--- src/rtl/periph_bus_master.sv ---
// Peripheral bus initiator: buffers read/write commands in a FIFO, issues one
// single-cycle enable pulse per command and returns one response per command.
package periph_bus_master_pkg;
  localparam int unsigned ADDR_W = 32;
  localparam int unsigned DATA_W = 32;

  typedef struct packed {
    logic              write;
    logic [ADDR_W-1:0] addr;
    logic [DATA_W-1:0] data;
  } cmd_t;
endpackage

module periph_bus_master
  import periph_bus_master_pkg::*;
#(
  parameter int unsigned DEPTH      = 4,
  parameter int unsigned RD_LATENCY = 1
) (
  input  logic              i_Clk,
  input  logic              i_Rst,
  input  logic              i_CmdValid,
  output logic              o_CmdReady,
  input  logic              i_CmdWrite,
  input  logic [ADDR_W-1:0] i_CmdAddr,
  input  logic [DATA_W-1:0] i_CmdData,
  output logic              o_RspValid,
  input  logic              i_RspReady,
  output logic              o_RspWrite,
  output logic [DATA_W-1:0] o_RspData,
  output logic              o_RspErr,
  output logic              o_WEnable,
  output logic [ADDR_W-1:0] o_WAddr,
  output logic [DATA_W-1:0] o_WData,
  output logic              o_REnable,
  output logic [ADDR_W-1:0] o_RAddr,
  input  logic [DATA_W-1:0] i_RData,
  input  logic              i_Err
);
  localparam int unsigned PTR_W = $clog2(DEPTH);
  localparam int unsigned CNT_W = PTR_W + 1;
  localparam int unsigned LAT_W = $clog2(RD_LATENCY + 1);

  typedef enum logic [1:0] {S_IDLE, S_ISSUE, S_WAIT, S_RESP} state_t;

  state_t            state_q, state_d;
  cmd_t              mem_q [DEPTH];
  cmd_t              mem_d [DEPTH];
  cmd_t              head;
  logic [PTR_W-1:0]  wr_ptr_q, wr_ptr_d, rd_ptr_q, rd_ptr_d;
  logic [CNT_W-1:0]  count_q, count_d;
  logic              cmd_ready_q, cmd_ready_d;
  logic              push, pop;
  logic              cur_write_q, cur_write_d;
  logic [LAT_W-1:0]  lat_cnt_q, lat_cnt_d;
  logic              err_acc_q, err_acc_d;
  logic              wen_q, wen_d, ren_q, ren_d;
  logic [ADDR_W-1:0] waddr_q, waddr_d, raddr_q, raddr_d;
  logic [DATA_W-1:0] wdata_q, wdata_d;
  logic              rsp_valid_q, rsp_valid_d, rsp_write_q, rsp_write_d;
  logic              rsp_err_q, rsp_err_d;
  logic [DATA_W-1:0] rsp_data_q, rsp_data_d;

  // Command FIFO; ready is registered from the next-cycle fill level.
  always_comb begin
    push = i_CmdValid && cmd_ready_q;
    pop  = (state_q == S_IDLE) && (count_q != '0);
    head = mem_q[rd_ptr_q];
    mem_d = mem_q;
    if (push) begin
      mem_d[wr_ptr_q] = '{write: i_CmdWrite, addr: i_CmdAddr, data: i_CmdData};
    end
    wr_ptr_d    = push ? wr_ptr_q + PTR_W'(1) : wr_ptr_q;
    rd_ptr_d    = pop  ? rd_ptr_q + PTR_W'(1) : rd_ptr_q;
    count_d     = count_q + CNT_W'(push) - CNT_W'(pop);
    cmd_ready_d = (count_d != CNT_W'(DEPTH));
  end

  // Transaction FSM: pulse, wait out the slave latency, hold the response.
  always_comb begin
    state_d     = state_q;
    cur_write_d = cur_write_q;
    lat_cnt_d   = lat_cnt_q;
    err_acc_d   = err_acc_q;
    wen_d       = 1'b0;
    ren_d       = 1'b0;
    waddr_d     = waddr_q;
    wdata_d     = wdata_q;
    raddr_d     = raddr_q;
    rsp_valid_d = rsp_valid_q;
    rsp_write_d = rsp_write_q;
    rsp_data_d  = rsp_data_q;
    rsp_err_d   = rsp_err_q;
    case (state_q)
      S_IDLE: begin
        if (pop) begin
          state_d     = S_ISSUE;
          cur_write_d = head.write;
          err_acc_d   = 1'b0;
          if (head.write) begin
            wen_d   = 1'b1;
            waddr_d = head.addr;
            wdata_d = head.data;
          end else begin
            ren_d   = 1'b1;
            raddr_d = head.addr;
          end
        end
      end
      S_ISSUE: begin
        err_acc_d = err_acc_q | i_Err;
        lat_cnt_d = LAT_W'(RD_LATENCY);
        state_d   = S_WAIT;
      end
      S_WAIT: begin
        err_acc_d = err_acc_q | i_Err;
        if (lat_cnt_q == LAT_W'(1)) begin
          state_d     = S_RESP;
          rsp_valid_d = 1'b1;
          rsp_write_d = cur_write_q;
          rsp_data_d  = cur_write_q ? '0 : i_RData;
          rsp_err_d   = err_acc_q | i_Err;
        end else begin
          lat_cnt_d = lat_cnt_q - LAT_W'(1);
        end
      end
      S_RESP: begin
        if (i_RspReady) begin
          state_d     = S_IDLE;
          rsp_valid_d = 1'b0;
        end
      end
      default: state_d = S_IDLE;
    endcase
  end

  always_ff @(posedge i_Clk or negedge i_Rst) begin
    if (!i_Rst) begin
      state_q     <= S_IDLE;
      mem_q       <= '{default: '0};
      wr_ptr_q    <= '0;
      rd_ptr_q    <= '0;
      count_q     <= '0;
      cmd_ready_q <= 1'b0;
      cur_write_q <= 1'b0;
      lat_cnt_q   <= '0;
      err_acc_q   <= 1'b0;
      wen_q       <= 1'b0;
      ren_q       <= 1'b0;
      waddr_q     <= '0;
      wdata_q     <= '0;
      raddr_q     <= '0;
      rsp_valid_q <= 1'b0;
      rsp_write_q <= 1'b0;
      rsp_data_q  <= '0;
      rsp_err_q   <= 1'b0;
    end else begin
      state_q     <= state_d;
      mem_q       <= mem_d;
      wr_ptr_q    <= wr_ptr_d;
      rd_ptr_q    <= rd_ptr_d;
      count_q     <= count_d;
      cmd_ready_q <= cmd_ready_d;
      cur_write_q <= cur_write_d;
      lat_cnt_q   <= lat_cnt_d;
      err_acc_q   <= err_acc_d;
      wen_q       <= wen_d;
      ren_q       <= ren_d;
      waddr_q     <= waddr_d;
      wdata_q     <= wdata_d;
      raddr_q     <= raddr_d;
      rsp_valid_q <= rsp_valid_d;
      rsp_write_q <= rsp_write_d;
      rsp_data_q  <= rsp_data_d;
      rsp_err_q   <= rsp_err_d;
    end
  end

  assign o_CmdReady = cmd_ready_q;
  assign o_RspValid = rsp_valid_q;
  assign o_RspWrite = rsp_write_q;
  assign o_RspData  = rsp_data_q;
  assign o_RspErr   = rsp_err_q;
  assign o_WEnable  = wen_q;
  assign o_WAddr    = waddr_q;
  assign o_WData    = wdata_q;
  assign o_REnable  = ren_q;
  assign o_RAddr    = raddr_q;

endmodule

--- config.mk ---
export PLATFORM = ihp-sg13g2
export DESIGN_NAME = periph_bus_master
export DESIGN_NICKNAME = d
export VERILOG_FILES = /design/src/rtl/periph_bus_master.sv
export SDC_FILE = /design/constraint.sdc
export NUM_CORES = 1
export LEC_CHECK = 0
export BUFFER_PORTS_ARGS = -buffer_cell sg13g2_buf_4
export CAP_MARGIN = 20
export CELL_PAD_IN_SITES_DETAIL_PLACEMENT = 0
export CELL_PAD_IN_SITES_GLOBAL_PLACEMENT = 1
export CORE_MARGIN = 35
export CORE_UTILIZATION = 33
export CTS_CLUSTER_DIAMETER = 50
export DETAILED_ROUTE_END_ITERATION = 8
export MAX_ROUTING_LAYER = Metal4
export PLACE_DENSITY_LB_ADDON = 0.1
export SYNTH_ARGS = -nofsm -noshare
export SYNTH_HDL_FRONTEND = slang
export SYNTH_SLANG_ARGS = --single-unit
--- constraint.sdc ---
create_clock -name i_Clk -period 1.2 [get_ports i_Clk]
set_input_delay 0.18 -clock i_Clk [delete_from_list [all_inputs] [get_ports i_Clk]]
set_output_delay 0.18 -clock i_Clk [all_outputs]
set_load 0.1 [all_outputs]
--- ihp-sg13g2_excerpts/config.mk ---
# From ihp-sg13g2/config.mk (excerpt)
# The design's config.mk overrides what is set with ?=.
export DONT_USE_CELLS += \
sg13g2_lgcp_1 \
sg13g2_sighold \
sg13g2_slgcp_1 \
sg13g2_dfrbp_2
export CORE_MARGIN ?= 17.5
export PLACE_DENSITY ?= 0.65
export MIN_ROUTING_LAYER    ?= Metal2
export MAX_ROUTING_LAYER    ?= Metal5
--- ihp-sg13g2_excerpts/tech.lef ---
# From ihp-sg13g2/lef/sg13g2_tech.lef (excerpt)
LAYER Metal2
  TYPE ROUTING ;
  DIRECTION VERTICAL ;
  PITCH 0.48 ;
  WIDTH 0.20 ;
END Metal2
LAYER Metal3
  TYPE ROUTING ;
  DIRECTION HORIZONTAL ;
  PITCH 0.42 ;
  WIDTH 0.20 ;
END Metal3
LAYER Metal4
  TYPE ROUTING ;
  DIRECTION VERTICAL ;
  PITCH 0.48 ;
  WIDTH 0.20 ;
END Metal4
LAYER Metal5
  TYPE ROUTING ;
  DIRECTION HORIZONTAL ;
  PITCH 0.42 ;
  WIDTH 0.20 ;
END Metal5
# From ihp-sg13g2/lef/sg13g2_stdcell.lef (excerpt)
SITE CoreSite
  CLASS CORE ;
  SIZE 0.48 BY 3.78 ;
END CoreSite
--- ihp-sg13g2_excerpts/setRC.tcl ---
# From ihp-sg13g2/setRC.tcl (excerpt)
# kohm/um and pF/um, for estimates until the routed wires are extracted.
set_layer_rc -layer Metal2 -resistance 2.53519E-03 -capacitance 1.69121E-04
set_layer_rc -layer Metal3 -resistance 1.54329E-03 -capacitance 1.82832E-04
set_layer_rc -layer Metal4 -resistance 6.31424E-04 -capacitance 1.66454E-04
set_layer_rc -layer Metal5 -resistance 6.84051E-04 -capacitance 8.57431E-05
set_wire_rc -signal -resistance 2.07259E-03 -capacitance 1.73072E-04
set_wire_rc -clock -resistance 2.48603E-03 -capacitance 1.44812E-04
--- ihp-sg13g2_excerpts/cells.lib ---
/* Parts of the Liberty data used for synthesis and timing (excerpt, values as in the source). It
   holds, for a selection of cell families, the type with the most total area after synthesis of run
   1. It also covers part of the worst setup path after synthesis of run 1. Delay tables are given
   for some arcs of that path, cut to the rows and columns near its slews and loads. Of an arc's
   conditions, only those that set its delay on the path are kept. The other tables are samples, cut
   to their first index points. Other cells, attributes and tables are omitted. */
/* ihp-sg13g2/lib/sg13g2_stdcell_typ_1p20V_25C.lib */
library (sg13g2_stdcell_typ_1p20V_25C) {
  delay_model : table_lookup;
  capacitive_load_unit (1,pf);
  leakage_power_unit : "1pW";
  time_unit : "1ns";
  voltage_unit : "1V";
  nom_temperature : 25;
  nom_voltage : 1.2;
  operating_conditions (sg13g2_stdcell_typ_1p20V_25C) {
    process : 1;
    temperature : 25;
    voltage : 1.2;
  }
  power_lut_template (POWER_7x7ds1) {
    variable_1 : input_transition_time;
    variable_2 : total_output_net_capacitance;
  }
  lu_table_template (TIMING_DELAY_7x7ds1) {
    variable_1 : input_net_transition;
    variable_2 : total_output_net_capacitance;
  }
  power_lut_template (passive_POWER_7x1ds1) {
    variable_1 : input_transition_time;
  }
  cell (sg13g2_and2_1) {
    area : 9.072;
    pin (X) {
      direction : "output";
      function : "(A*B)";
      timing () {
        related_pin : "B";
        timing_sense : positive_unate;
        timing_type : combinational;
        cell_rise (TIMING_DELAY_7x7ds1) {
          index_1 ("0.3294, 0.6408");
          index_2 ("0.001, 0.0234");
          values ( \
            "0.153264, 0.226618", \
            "0.194895, 0.275986" \
          );
        }
      }
    }
    pin (A) {
      direction : "input";
      capacitance : 0.00254256;
    }
    pin (B) {
      direction : "input";
      capacitance : 0.00253612;
    }
  }
  cell (sg13g2_buf_2) {
    area : 9.072;
    pin (X) {
      direction : "output";
      function : "A";
      timing () {
        related_pin : "A";
        timing_sense : positive_unate;
        timing_type : combinational;
        cell_rise (TIMING_DELAY_7x7ds1) {
          index_1 ("0.0186, 0.0966");
          index_2 ("0.001, 0.0468, 0.078");
          values ( \
            "0.0560683, 0.126202, 0.169967", \
            "0.0935084, 0.164723, 0.20844" \
          );
        }
      }
    }
    pin (A) {
      direction : "input";
      capacitance : 0.00261926;
    }
  }
  cell (sg13g2_dfrbpq_1) {
    area : 48.9888;
    cell_leakage_power : 510.516;
    pin (Q) {
      direction : "output";
      function : "IQ";
    }
    pin (CLK) {
      direction : "input";
      capacitance : 0.00276968;
      internal_power () {
        rise_power (passive_POWER_7x1ds1) {
          index_1 ("0.0186, 0.0966");
          values ( \
            "0.0110468, 0.0106605" \
          );
        }
      }
    }
    pin (D) {
      direction : "input";
      capacitance : 0.00141962;
    }
    pin (RESET_B) {
      direction : "input";
      capacitance : 0.00508666;
    }
    ff (IQ,IQN) {
      clear : "RESET_B'";
      clocked_on : "CLK";
      next_state : "D";
    }
  }
  cell (sg13g2_mux2_1) {
    area : 18.144;
    cell_leakage_power : 246.339;
    pin (X) {
      direction : "output";
      function : "(!S*A0)+(S*A1)";
      timing () {
        related_pin : "S";
        timing_sense : negative_unate;
        timing_type : combinational;
        when : "(A0 * !A1)";
        cell_fall (TIMING_DELAY_7x7ds1) {
          index_1 ("0.0186, 0.0966, 0.174");
          index_2 ("0.001, 0.0234");
          values ( \
            "0.138607, 0.204684", \
            "0.171992, 0.237997", \
            "0.193266, 0.259153" \
          );
        }
      }
      internal_power () {
        related_pin : "S";
        rise_power (POWER_7x7ds1) {
          index_1 ("0.0186, 0.0966");
          index_2 ("0.001, 0.0234, 0.039");
          values ( \
            "0.00907677, 0.00945737, 0.00948487", \
            "0.00898543, 0.00934673, 0.00940513" \
          );
        }
      }
    }
    pin (A0) {
      direction : "input";
      capacitance : 0.00278055;
    }
    pin (A1) {
      direction : "input";
      capacitance : 0.00288461;
    }
    pin (S) {
      direction : "input";
      capacitance : 0.00505031;
    }
  }
  cell (sg13g2_nand2_1) {
    area : 7.2576;
    cell_leakage_power : 81.2456;
    pin (Y) {
      direction : "output";
      function : "!(A*B)";
      timing () {
        related_pin : "B";
        timing_sense : negative_unate;
        timing_type : combinational;
        cell_fall (TIMING_DELAY_7x7ds1) {
          index_1 ("0.0186, 0.0966");
          index_2 ("0.001, 0.0234, 0.039");
          values ( \
            "0.0350609, 0.128175, 0.191859", \
            "0.0596944, 0.16506, 0.229528" \
          );
        }
      }
    }
    pin (A) {
      direction : "input";
      capacitance : 0.00288593;
    }
    pin (B) {
      direction : "input";
      capacitance : 0.00297812;
    }
  }
  cell (sg13g2_nor2_1) {
    area : 7.2576;
    pin (Y) {
      direction : "output";
      function : "!(A+B)";
      timing () {
        related_pin : "B";
        timing_sense : negative_unate;
        timing_type : combinational;
        cell_rise (TIMING_DELAY_7x7ds1) {
          index_1 ("0.0186, 0.0966");
          index_2 ("0.001, 0.0234");
          values ( \
            "0.0354437, 0.167884", \
            "0.0583183, 0.203188" \
          );
        }
      }
    }
    pin (A) {
      direction : "input";
      capacitance : 0.00304068;
    }
    pin (B) {
      direction : "input";
      capacitance : 0.00291906;
    }
  }
  cell (sg13g2_o21ai_1) {
    area : 9.072;
    cell_leakage_power : 126.64;
    pin (Y) {
      direction : "output";
      function : "!((A1+A2)*B1)";
    }
    pin (A1) {
      direction : "input";
      capacitance : 0.00337155;
    }
    pin (A2) {
      direction : "input";
      capacitance : 0.0033406;
    }
    pin (B1) {
      direction : "input";
      capacitance : 0.00320963;
    }
  }
}
# Use of the excerpt's cells after synthesis of run 1
# synth_cells_by_type
lib_cell	count	area_um2
dfrbpq_1	406	19889.5
mux2_1	356	6459.3
nand2_1	71	515.3
o21ai_1	36	326.6
buf_2	31	281.2
nor2_1	5	36.3
and2_1	1	9.1
other types (21)	150	3363.9
all cells	1056	30881.1

# Worst setup path after synthesis of run 1, arc by arc
# OpenSTA, ideal clock, no wires.
# synth_path_start
path_kind	flip-flop to flip-flop
launch_clk_at_ns	0.0000
# synth_arcs
lib_cell	pins	edges	in_slew_ns	fanout	load_pF	cell_delay_ns
dfrbpq_1	CLK->Q	rise->rise	0.0000	3	0.1057	0.4408
and2_1	B->X	rise->rise	0.4330	1	0.0027	0.1728
buf_2	A->X	rise->rise	0.0365	6	0.0209	0.0952
nand2_1	B->Y	rise->fall	0.0542	2	0.0079	0.0768
nor2_1	B->Y	fall->rise	0.0664	2	0.0053	0.0765
buf_2	A->X	rise->rise	0.0706	10	0.0448	0.1488
buf_4	A->X	rise->rise	0.1005	10	0.0510	0.1556
mux2_1	S->X	rise->fall	0.0686	1	0.0014	0.1613
# synth_capture
arrival_ns	1.3276
required_time_ns	1.0784
slack_ns	-0.2493

==> results.json, run 1 <==
{
  "status": "complete, but fails checks",
  "violations": "max-fanout violations",
  "holdPathStages": 2,
  "power.internal_uw": 51330,
  "metal4_length_um": 57,
  "layout_commonest_cell": "dfrbpq_1",
  "n_antenna_cell": 0,
  "ys_ff_latch": 406,
  "max_cap_violations": 0,
  "cts_root_buffer": "buf_16",
  "dp_hpwl_mm": 49.75,
  "fin_nets": 1693,
  "clock_latency_ps": 340,
  "final_cell_mix": "405 x dfrbpq_1, 356 x mux2_1, 264 x buf_4, 107 x buf_16, 75 x buf_1",
  "p_sw_share_pct": 28.05,
  "drt_iter0_drc": 221,
  "setup_viol": 0,
  "tritoncts": "done",
  "grt_first_pass_wirelength_mm": 95.85,
  "drt-wirelength-per-cell_um": 39.91,
  "die_h_um": 375.9,
  "initial_core_util_pct": 33.40,
  "grt_use_total_pct": 8.332,
  "seqPwrFrac_pct": 42.0,
  "antenna_found_initial": 0,
  "cp.required_ps": 1410,
  "worst_pin_slew_ps": 264.9,
  "p_switching_uw": 20010,
  "synth_top_area_share_pct": 64.41,
  "fin_skew_ps": 15.19,
  "wirelength_mm": 65.65,
  "grt_setup_unrepaired": "yes",
  "drive_gt1_share_pct": 30.88,
  "cts_sinks": 406,
  "r2r_cells": 6,
  "drc_errors": 0,
  "cp-end-kind": "flip-flop",
  "cts-htree-levels": 4,
  "finalPower_uw": 71350,
  "tns_ps": 0,
  "synth_nets": 1158,
  "synthCells": 1056,
  "route.metal3.wl_mm": 33.16,
  "pwr-share-comb_pct": 32.6,
  "critical_path_arrival_ps": 1340,
  "grt_max_degree": 17,
  "power_frac_clock_pct": 25.5,
  "yosysTopAreaCell": "dfrbpq_1",
  "fin_crit_ps": 1132,
  "gp_congestion": 0.6893,
  "core-area_sq_mm": 0.09246,
  "maxSlewViolCount": 0,
  "ioPinCount": 236,
  "synthTopCellsByArea": "dfrbpq_1 64%, mux2_1 21%, mux4_1 8.0%",
  "wl_metal2_mm": 32.43,
  "die-width_um": 375.9,
  "viasPerCell": 6.146,
  "cts_buffer_depth": 3,
  "io_buffers": 235,
  "vias": 10110,
  "die-area_sq_mm": 0.1413,
  "synth_seq_area_share_pct": 64.41,
  "num_rows": 80,
  "grt_overflow": 0,
  "path_clk_slew_ps": 20,
  "synth.cell_area_sq_mm": 0.03088,
  "cellPowerDensity_mw_per_mm2": 1675,
  "ir_worst_vdd_v": 0.01730,
  "worst-setup-path-type": "reg -> reg",
  "critical_path.max_fanout": 8,
  "syn2layout_area_growth_pct": 37.96,
  "ant_nets": 0,
  "start_kind": "flip-flop",
  "hold_path_class": "in -> reg",
  "taps": 0,
  "grt_pass1_vias": 11820,
  "p_leak_uw": 3.566,
  "fmax_ghz": 0.8833,
  "fin_crit_sh_pct": 94.34,
  "drv_fanout": 1,
  "dr.pass1.iters": 4,
  "yosys_warnings": 1,
  "yosysUniqueCellTypes": 28,
  "cts_made_buffers": 92,
  "timing_hold_violations_final": 0,
  "slew_headroom_pct": 89.44,
  "syn_avg_cell_area_sq_um": 29.24
}
[layer usage]
| layer | global-route usage (%) | vias up | part of all wire [%] |
|---|---|---|---|
| Metal3 | 11.25 | 22 | 51 |
| Metal1 | - | 5400 | - |
| Metal5 | - | - | 0 |
| Metal2 | 13.04 | 4688 | 49 |
| Metal4 | 0 | 0 | 0.087 |
[final cells by class]
class	instances	area, sq um
inverter	7	38.10
clock inverter	34	235.9
timing repair buffer	515	7381
clock buffer	114	4844
fill	4986	49860
multi-input combinational	569	10210
sequential	406	19890
[registers in the layout, summed over array words and instances (netlist names), 2 cells and up]
register   count
state_q        2
rd_ptr_q       2
o_WAddr       32
count_q        3
mem_q        260
o_RspData     32
o_RAddr       32
wr_ptr_q       2
o_WData       32
[metrics by stage]
step | cell area (sq um) | instances | setup slack, ps | hold WS (ps) | utilization [%]
2_1_floorplan | 30920 | 1056 | -28.35 | 254.9 | -
3_3_place_gp | 36310 | 1425 | -19.14 | 275.4 | 39.27
3_5_place_dp | 36310 | 1426 | -38.66 | 277.8 | 39.27
4_1_cts | 42280 | 1628 | 14.26 | 0.09706 | 45.73
5_1_grt | 42600 | 1645 | -17.77 | 0.2069 | 46.08
6_report | 42600 | 1645 | 67.88 | 55.44 | 46.08
[power groups by stage]
stage,registers (uW),logic [uW],clock network (uW)
global route,30600,24700,18900
detailed placement,30200,23400,0
global placement,30100,23300,0
floorplan,36200,9980,0
finish,29900,23200,18200
CTS,30100,23600,18400
[worst max-delay path: stages (launching register included)]
cell,delay [ps]
dfrbpq_1,200
mux4_1,250
buf_1,80
nand2_2,70
buf_8,110
buf_4,140
mux2_1,160
[cells in the mapped netlist]
cell type / count
nor2_2: 1
xor2_1: 1
buf_8: 5
a22oi_1: 1
nor3_1: 7
nand2_2: 1
buf_1: 28
nand2_1: 71
nor3_2: 1
and2_1: 1
a21o_1: 1
or2_1: 2
nand4_1: 1
mux2_1: 356
nor2_1: 5
nand3b_1: 1
and3_1: 1
buf_4: 10
xnor2_1: 6
buf_2: 31
inv_1: 7
nand3_1: 2
nor4_1: 1
o21ai_1: 36
mux4_1: 65
a21oi_1: 7
dfrbpq_1: 406
nand2b_1: 1
[cell families (layout without fill, tap and decap cells)]
group                     after synthesis  after routing  synth area share [%]
muxes                                 421            421                 28.94
DFF                                   406            406                 64.41
and+or+nand+nor                        96             96                 2.444
buffers and inverters                  81            670                 2.544
AOI/OAI and AO/OA                      45             45                 1.339
xor gates and xnor gates                7              7                0.3290
[what timing repair did]
action | CTS | global route
hold buffers | 54 | 16
endpoints found under the hold margin | 98 | 35
gates resized for setup | 2 | 11
setup buffers | 0 | 1
endpoints found under the setup margin | 2 | 30
[worst paths after layout]
check / slack, ps / startpoint / end
setup / recovery: 70 / rd_ptr_q[0] / o_WAddr[0]
hold / removal: 60 / i_CmdData[17] / mem_q[17]
setup reg to reg: 70 / rd_ptr_q[0] / o_WAddr[0]
hold reg to reg: 280 / o_RspData[6] / o_RspData[6]
max in group asynchronous: 480 / i_Rst / mem_q[198]
min in group asynchronous: 100 / i_Rst / mem_q[217]
Note: power is estimated with default switching activity, not from simulation.
==> run 2: changes to the inputs <==
- RECOVER_POWER: unset -> 50
==> run 2 against run 1 <==
Against the previous run: the run still ends with max-fanout violations unresolved; critical path depth grew 1; sequential share of layout area grew 0.52 points; sequential cell count unchanged; clock skew is 0.70 ps higher; combinational power is essentially flat; power is 0.46% lower; clock-buffer cell count unchanged; die area did not move.
==> results.json, run 2 (same netlist as run 1, synthesis figures left out) <==
{
  "status": "complete, but fails checks",
  "violations": "max-fanout violations",
  "p_sw_share_pct": 28.14,
  "worstPathBufferInverterCount": 4,
  "fin_skew_ps": 15.88,
  "holdPathStages": 2,
  "power.internal_uw": 51030,
  "fin_nets": 1693,
  "dp_hpwl_mm": 49.75,
  "critical_path.max_fanout": 8,
  "pwr-share-comb_pct": 32.3,
  "cts_root_buffer": "buf_16",
  "drt-wirelength-per-cell_um": 39.91,
  "wirelength_mm": 65.64,
  "cp_top_family": "buffers and inverters",
  "fill_cells": 5048,
  "gp_congestion": 0.6893,
  "tns_ps": 0,
  "vias": 10110,
  "fmax_ghz": 0.8791,
  "slew_headroom_pct": 82.35,
  "drive_gt1_share_pct": 28.21,
  "drt_iter0_drc": 226,
  "grt_use_total_pct": 8.332,
  "multi_input_area_sq_mm": 0.01021,
  "crit_path_cell_trace": "buf_1 > nand3b_1 > buf_1 > buf_1 > buf_1 > nand2_1 > o21ai_1",
  "antenna_found_initial": 0,
  "placed_cell_area_sq_mm": 0.03631,
  "die_h_um": 375.9,
  "final_area_sq_mm": 0.04214,
  "critical_path_arrival_ps": 1340,
  "die-width_um": 375.9,
  "p_switching_uw": 19990,
  "die-area_sq_mm": 0.1413,
  "grt_max_degree": 17,
  "timing.rr.start": "state_q[0]",
  "seqPwrFrac_pct": 42.1,
  "ir_worst_vdd_v": 0.02086,
  "cts_buffer_depth": 3,
  "path_clk_slew_ps": 20,
  "taps": 0,
  "initial_core_util_pct": 33.40,
  "largest_reg_flops": 260,
  "viasPerCell": 6.144,
  "cts_made_buffers": 92,
  "max_cap_violations": 0,
  "power_frac_clock_pct": 25.6,
  "clock_latency_ps": 340,
  "cts_sinks": 406,
  "largest-register": "mem_q",
  "setup_viol": 0,
  "grt_setup_unrepaired": "yes",
  "grt_first_pass_wirelength_mm": 95.85,
  "fin_crit_sh_pct": 94.80,
  "final_cell_mix": "405 x dfrbpq_1, 356 x mux2_1, 226 x buf_4, 119 x buf_1, 106 x buf_16",
  "critPathSlowestCell": "buf_1",
  "r2r_cells": 7,
  "grt_pass1_vias": 11820,
  "slowest_delay_ps": 190,
  "cts-htree-levels": 4,
  "layout_commonest_cell": "dfrbpq_1",
  "grt_overflow": 0,
  "dr.pass1.iters": 4,
  "seq_area_sq_mm": 0.01989,
  "cp_common_cell": "buf_1",
  "drv_fanout": 1,
  "cellPowerDensity_mw_per_mm2": 1686,
  "core-area_sq_mm": 0.09246,
  "tritoncts": "done",
  "worst-setup-path-type": "reg -> reg",
  "ioPinCount": 236,
  "ant_nets": 0,
  "syn2layout_area_growth_pct": 36.45,
  "num_rows": 80,
  "drc_errors": 0,
  "n_antenna_cell": 0,
  "cp-end-kind": "flip-flop",
  "hold_path_class": "in -> reg",
  "reg2reg_slack_ps": 60,
  "rr_endpoint": "o_RspData[25]",
  "timing_hold_violations_final": 0,
  "p_leak_uw": 3.574,
  "cp.required_ps": 1400,
  "io_buffers": 235,
  "worst_pin_slew_ps": 442.6,
  "min_from": "i_CmdData[24]",
  "start_kind": "flip-flop",
  "fin_crit_ps": 1138,
  "maxSlewViolCount": 0,
  "worstHoldEndpoint": "mem_q[89]"
}
-- run 2: worst register-to-register path, stage delays in order, from the launching register on --
cell,delay [ps]
dfrbpq_1,170
buf_1,100
nand3b_1,80
buf_1,160
buf_1,180
buf_1,190
nand2_1,90
o21ai_1,50
-- run 2: layout make-up --
class	count	area share [%]
clock buffers	114	11.50
inverters	7	0.09043
multi-input cells	569	24.24
flip-flops and latches	406	47.21
clock inverters	34	0.5598
repair buffers	515	16.41
-- run 2: power by group through the flow --
stage | clock network (uW) | logic [uW] | registers, uW
global placement | 0 | 23300 | 30100
CTS | 18400 | 23600 | 30100
detailed placement | 0 | 23400 | 30200
global route | 18900 | 24400 | 30500
finish | 18200 | 22900 | 29900
floorplan | 0 | 9980 | 36200
-- run 2: what timing repair did --
| action | 4_1_cts | 5_1_grt |
|---|---|---|
| hold endpoints to repair | 98 | 35 |
| gates resized for setup | 2 | 11 |
| setup endpoints to repair | 2 | 30 |
| hold buffers | 54 | 16 |
| setup buffers | 0 | 1 |
-- run 2: worst max path at each step --
stage | start | end | slack [ps] | cells after the start
finish | state_q[0] | o_RspData[25] | 60 | 7
global route | rd_ptr_q[0] | o_RAddr[29] | -20 | 6
CTS | rd_ptr_q[1] | o_RAddr[31] | 10 | 4
detailed placement | rd_ptr_q[0] | o_WAddr[31] | -40 | 5
global placement | rd_ptr_q[0] | o_RAddr[31] | -20 | 5
floorplan | o_CmdReady | mem_q[12] | -30 | 7
-- run 2: per-layer routing --
layer | track usage, % | wire length (um)
Metal3 | 11.25 | 33220
Metal2 | 13.04 | 32300
Metal5 | - | 0
Metal4 | 0 | 115
-- run 2: metrics by stage --
| stage | total power [uW] | instances | hold WS, ps | utilization (%) | worst slack, ps |
|---|---|---|---|---|---|
| 2_1_floorplan | 46200 | 1056 | 254.9 | - | -28.35 |
| 3_3_place_gp | 53470 | 1425 | 275.4 | 39.27 | -19.14 |
| 3_5_place_dp | 53580 | 1426 | 277.8 | 39.27 | -38.66 |
| 4_1_cts | 72060 | 1628 | 0.09706 | 45.73 | 14.26 |
| 5_1_grt | 73830 | 1645 | 0.2069 | 45.57 | -17.77 |
| 6_report | 71020 | 1645 | 55.04 | 45.57 | 62.46 |
==> run 3: changes to the inputs <==
- BUFFER_PORTS_ARGS: -buffer_cell sg13g2_buf_4 -> -buffer_cell sg13g2_buf_2
==> run 3 against run 2 <==
Against the previous run: the run still ends with max-fanout violations unresolved; sequential cell count stayed put; sequential power is essentially flat; combinational power is 5% lower; via count shrank 0.27%; core utilization fell by 1.7 points; global-route usage is 0.078 points higher; die area unchanged; highest routed layer unchanged.
==> results.json, run 3 (same netlist as run 1, synthesis figures left out) <==
{
  "hold_path_class": "in -> reg",
  "slew_headroom_pct": 81.99,
  "final_cell_mix": "405 x dfrbpq_1, 356 x mux2_1, 247 x buf_2, 159 x buf_1, 106 x buf_16",
  "cts_root_buffer": "buf_16",
  "die_h_um": 375.9,
  "drt-wirelength-per-cell_um": 40.63,
  "fill_cells": 5172,
  "fin_crit_sh_pct": 97.69,
  "worst-setup-path-type": "reg -> reg",
  "gp_congestion": 0.6954,
  "place_ws_ps": -252.9,
  "cp.required_ps": 1420,
  "path_clk_slew_ps": 20,
  "slowest_delay_ps": 320,
  "n_antenna_cell": 0,
  "violations": "max-fanout violations",
  "fin_nets": 1674,
  "cp-end-kind": "flip-flop",
  "fin_crit_ps": 1172,
  "cts_made_buffers": 92,
  "layout_commonest_cell": "dfrbpq_1",
  "finalPower_uw": 70750,
  "grt_max_degree": 17,
  "fmax_ghz": 0.8530,
  "syn2layout_area_growth_pct": 31.47,
  "die-area_sq_mm": 0.1413,
  "grt_first_pass_wirelength_mm": 96.47,
  "core-area_sq_mm": 0.09246,
  "die-width_um": 375.9,
  "drv_fanout": 1,
  "largest_reg_flops": 260,
  "ioPinCount": 236,
  "clock_latency_ps": 330,
  "drive_gt1_share_pct": 27.28,
  "timing_hold_violations_final": 0,
  "fin_ws_ps": 27.73,
  "viasPerCell": 6.180,
  "worst_pin_slew_ps": 451.7,
  "ir_worst_vdd_v": 0.02478,
  "critical_path_arrival_ps": 1390,
  "cts_buffer_depth": 3,
  "ant_nets": 0,
  "maxSlewViolCount": 0,
  "crit_path_cell_trace": "buf_1 > buf_8 > buf_4 > mux4_1 > mux2_1",
  "drt_iter0_drc": 290,
  "wl_metal2_mm": 32.75,
  "route.metal3.wl_mm": 33.41,
  "drc_errors": 0,
  "critPathSlowestCell": "mux4_1",
  "grt_overflow": 0,
  "wirelength_mm": 66.26,
  "io_buffers": 235,
  "antenna_found_initial": 0,
  "taps": 0,
  "setup_viol": 0,
  "grt_use_total_pct": 8.410,
  "dr.pass1.iters": 4,
  "vias": 10080,
  "largest-register": "mem_q",
  "dp_hpwl_mm": 49.81,
  "grt_setup_unrepaired": "no",
  "start_kind": "flip-flop",
  "fin_skew_ps": 7.791,
  "grt_pass1_vias": 11690,
  "max_cap_violations": 0,
  "cellPowerDensity_mw_per_mm2": 1743,
  "critical_path.max_fanout": 8,
  "num_rows": 80,
  "status": "complete, but fails checks",
  "cts_sinks": 406,
  "metal4_length_um": 101,
  "p_leak_uw": 3.623,
  "cts-htree-levels": 4,
  "tritoncts": "done",
  "initial_core_util_pct": 33.40
}
## run 3: cell count changes in the layout (fill, tap and decap cells not counted), sizes merged
cell / previous run / this run
buf: 559 / 574
inv: 41 / 40
dlygate4sd3: 70 / 42
## run 3: power by group
part	internal, uW	total (uW)	switching (uW)
Clock	13700	19100	5390
Sequential	27600	29900	2290
Combinational	9310	21800	12500
Total	50600	70800	20200
## run 3: worst paths after layout
check | startpoint | slack (ps) | end | cells past startpoint
max reg2reg | rd_ptr_q[0] | 30 | o_WAddr[17] | 5
min in group asynchronous | i_Rst | 300 | mem_q[25] | 1
max | rd_ptr_q[0] | 30 | o_WAddr[17] | 5
min | i_Err | 60 | o_RspErr | 3
max in group asynchronous | i_Rst | 130 | mem_q[55] | 4
min reg2reg | o_RspData[18] | 280 | o_RspData[18] | 2
## run 3: cell type report
class / instances / area (sq um) / area share [%]
Clock buffer: 120 / 5095 / 12.55
Inverter: 7 / 38.10 / 0.09385
Timing Repair Buffer: 496 / 5093 / 12.54
Clock inverter: 33 / 255.8 / 0.6301
Multi-Input combinational cell: 569 / 10230 / 25.19
Sequential cell: 406 / 19890 / 48.99
## run 3: what timing repair did
item	in CTS	in global routing
hold endpoints to repair	34	13
endpoints found under the setup margin	12	91
pin swaps	0	2
setup buffers	0	2
gates resized for setup	3	14
hold buffers	34	8
## run 3: critical path, delay by kind of cell (launching register included)
kind,cells,cell delay [ps]
buffers and inverters,3,400
DFF,1,190
muxes,2,450
## run 3: metal layers
layer / up-vias / global-route usage [%] / share of wire [%]
Metal1: 5366 / - / -
Metal2: 4687 / 13.19 / 49
Metal4: 0 / 0 / 0.15
Metal3: 27 / 11.33 / 50
Metal5: - / - / 0
## run 3: metrics by stage
step | std cells | instance area [sq um] | hold WS (ps) | util (%) | setup TNS, ps
4_1_cts | 1622 | 40680 | 1.364 | 43.99 | -0.8515
3_5_place_dp | 1435 | 34760 | 276.3 | 37.59 | -2975
2_1_floorplan | 1056 | 30920 | 254.9 | - | -2234
5_1_grt | 1631 | 40600 | 0.2910 | 43.91 | 0
3_3_place_gp | 1431 | 34730 | 271.2 | 37.56 | -686.8
6_report | 1631 | 40600 | 61.67 | 43.91 | 0
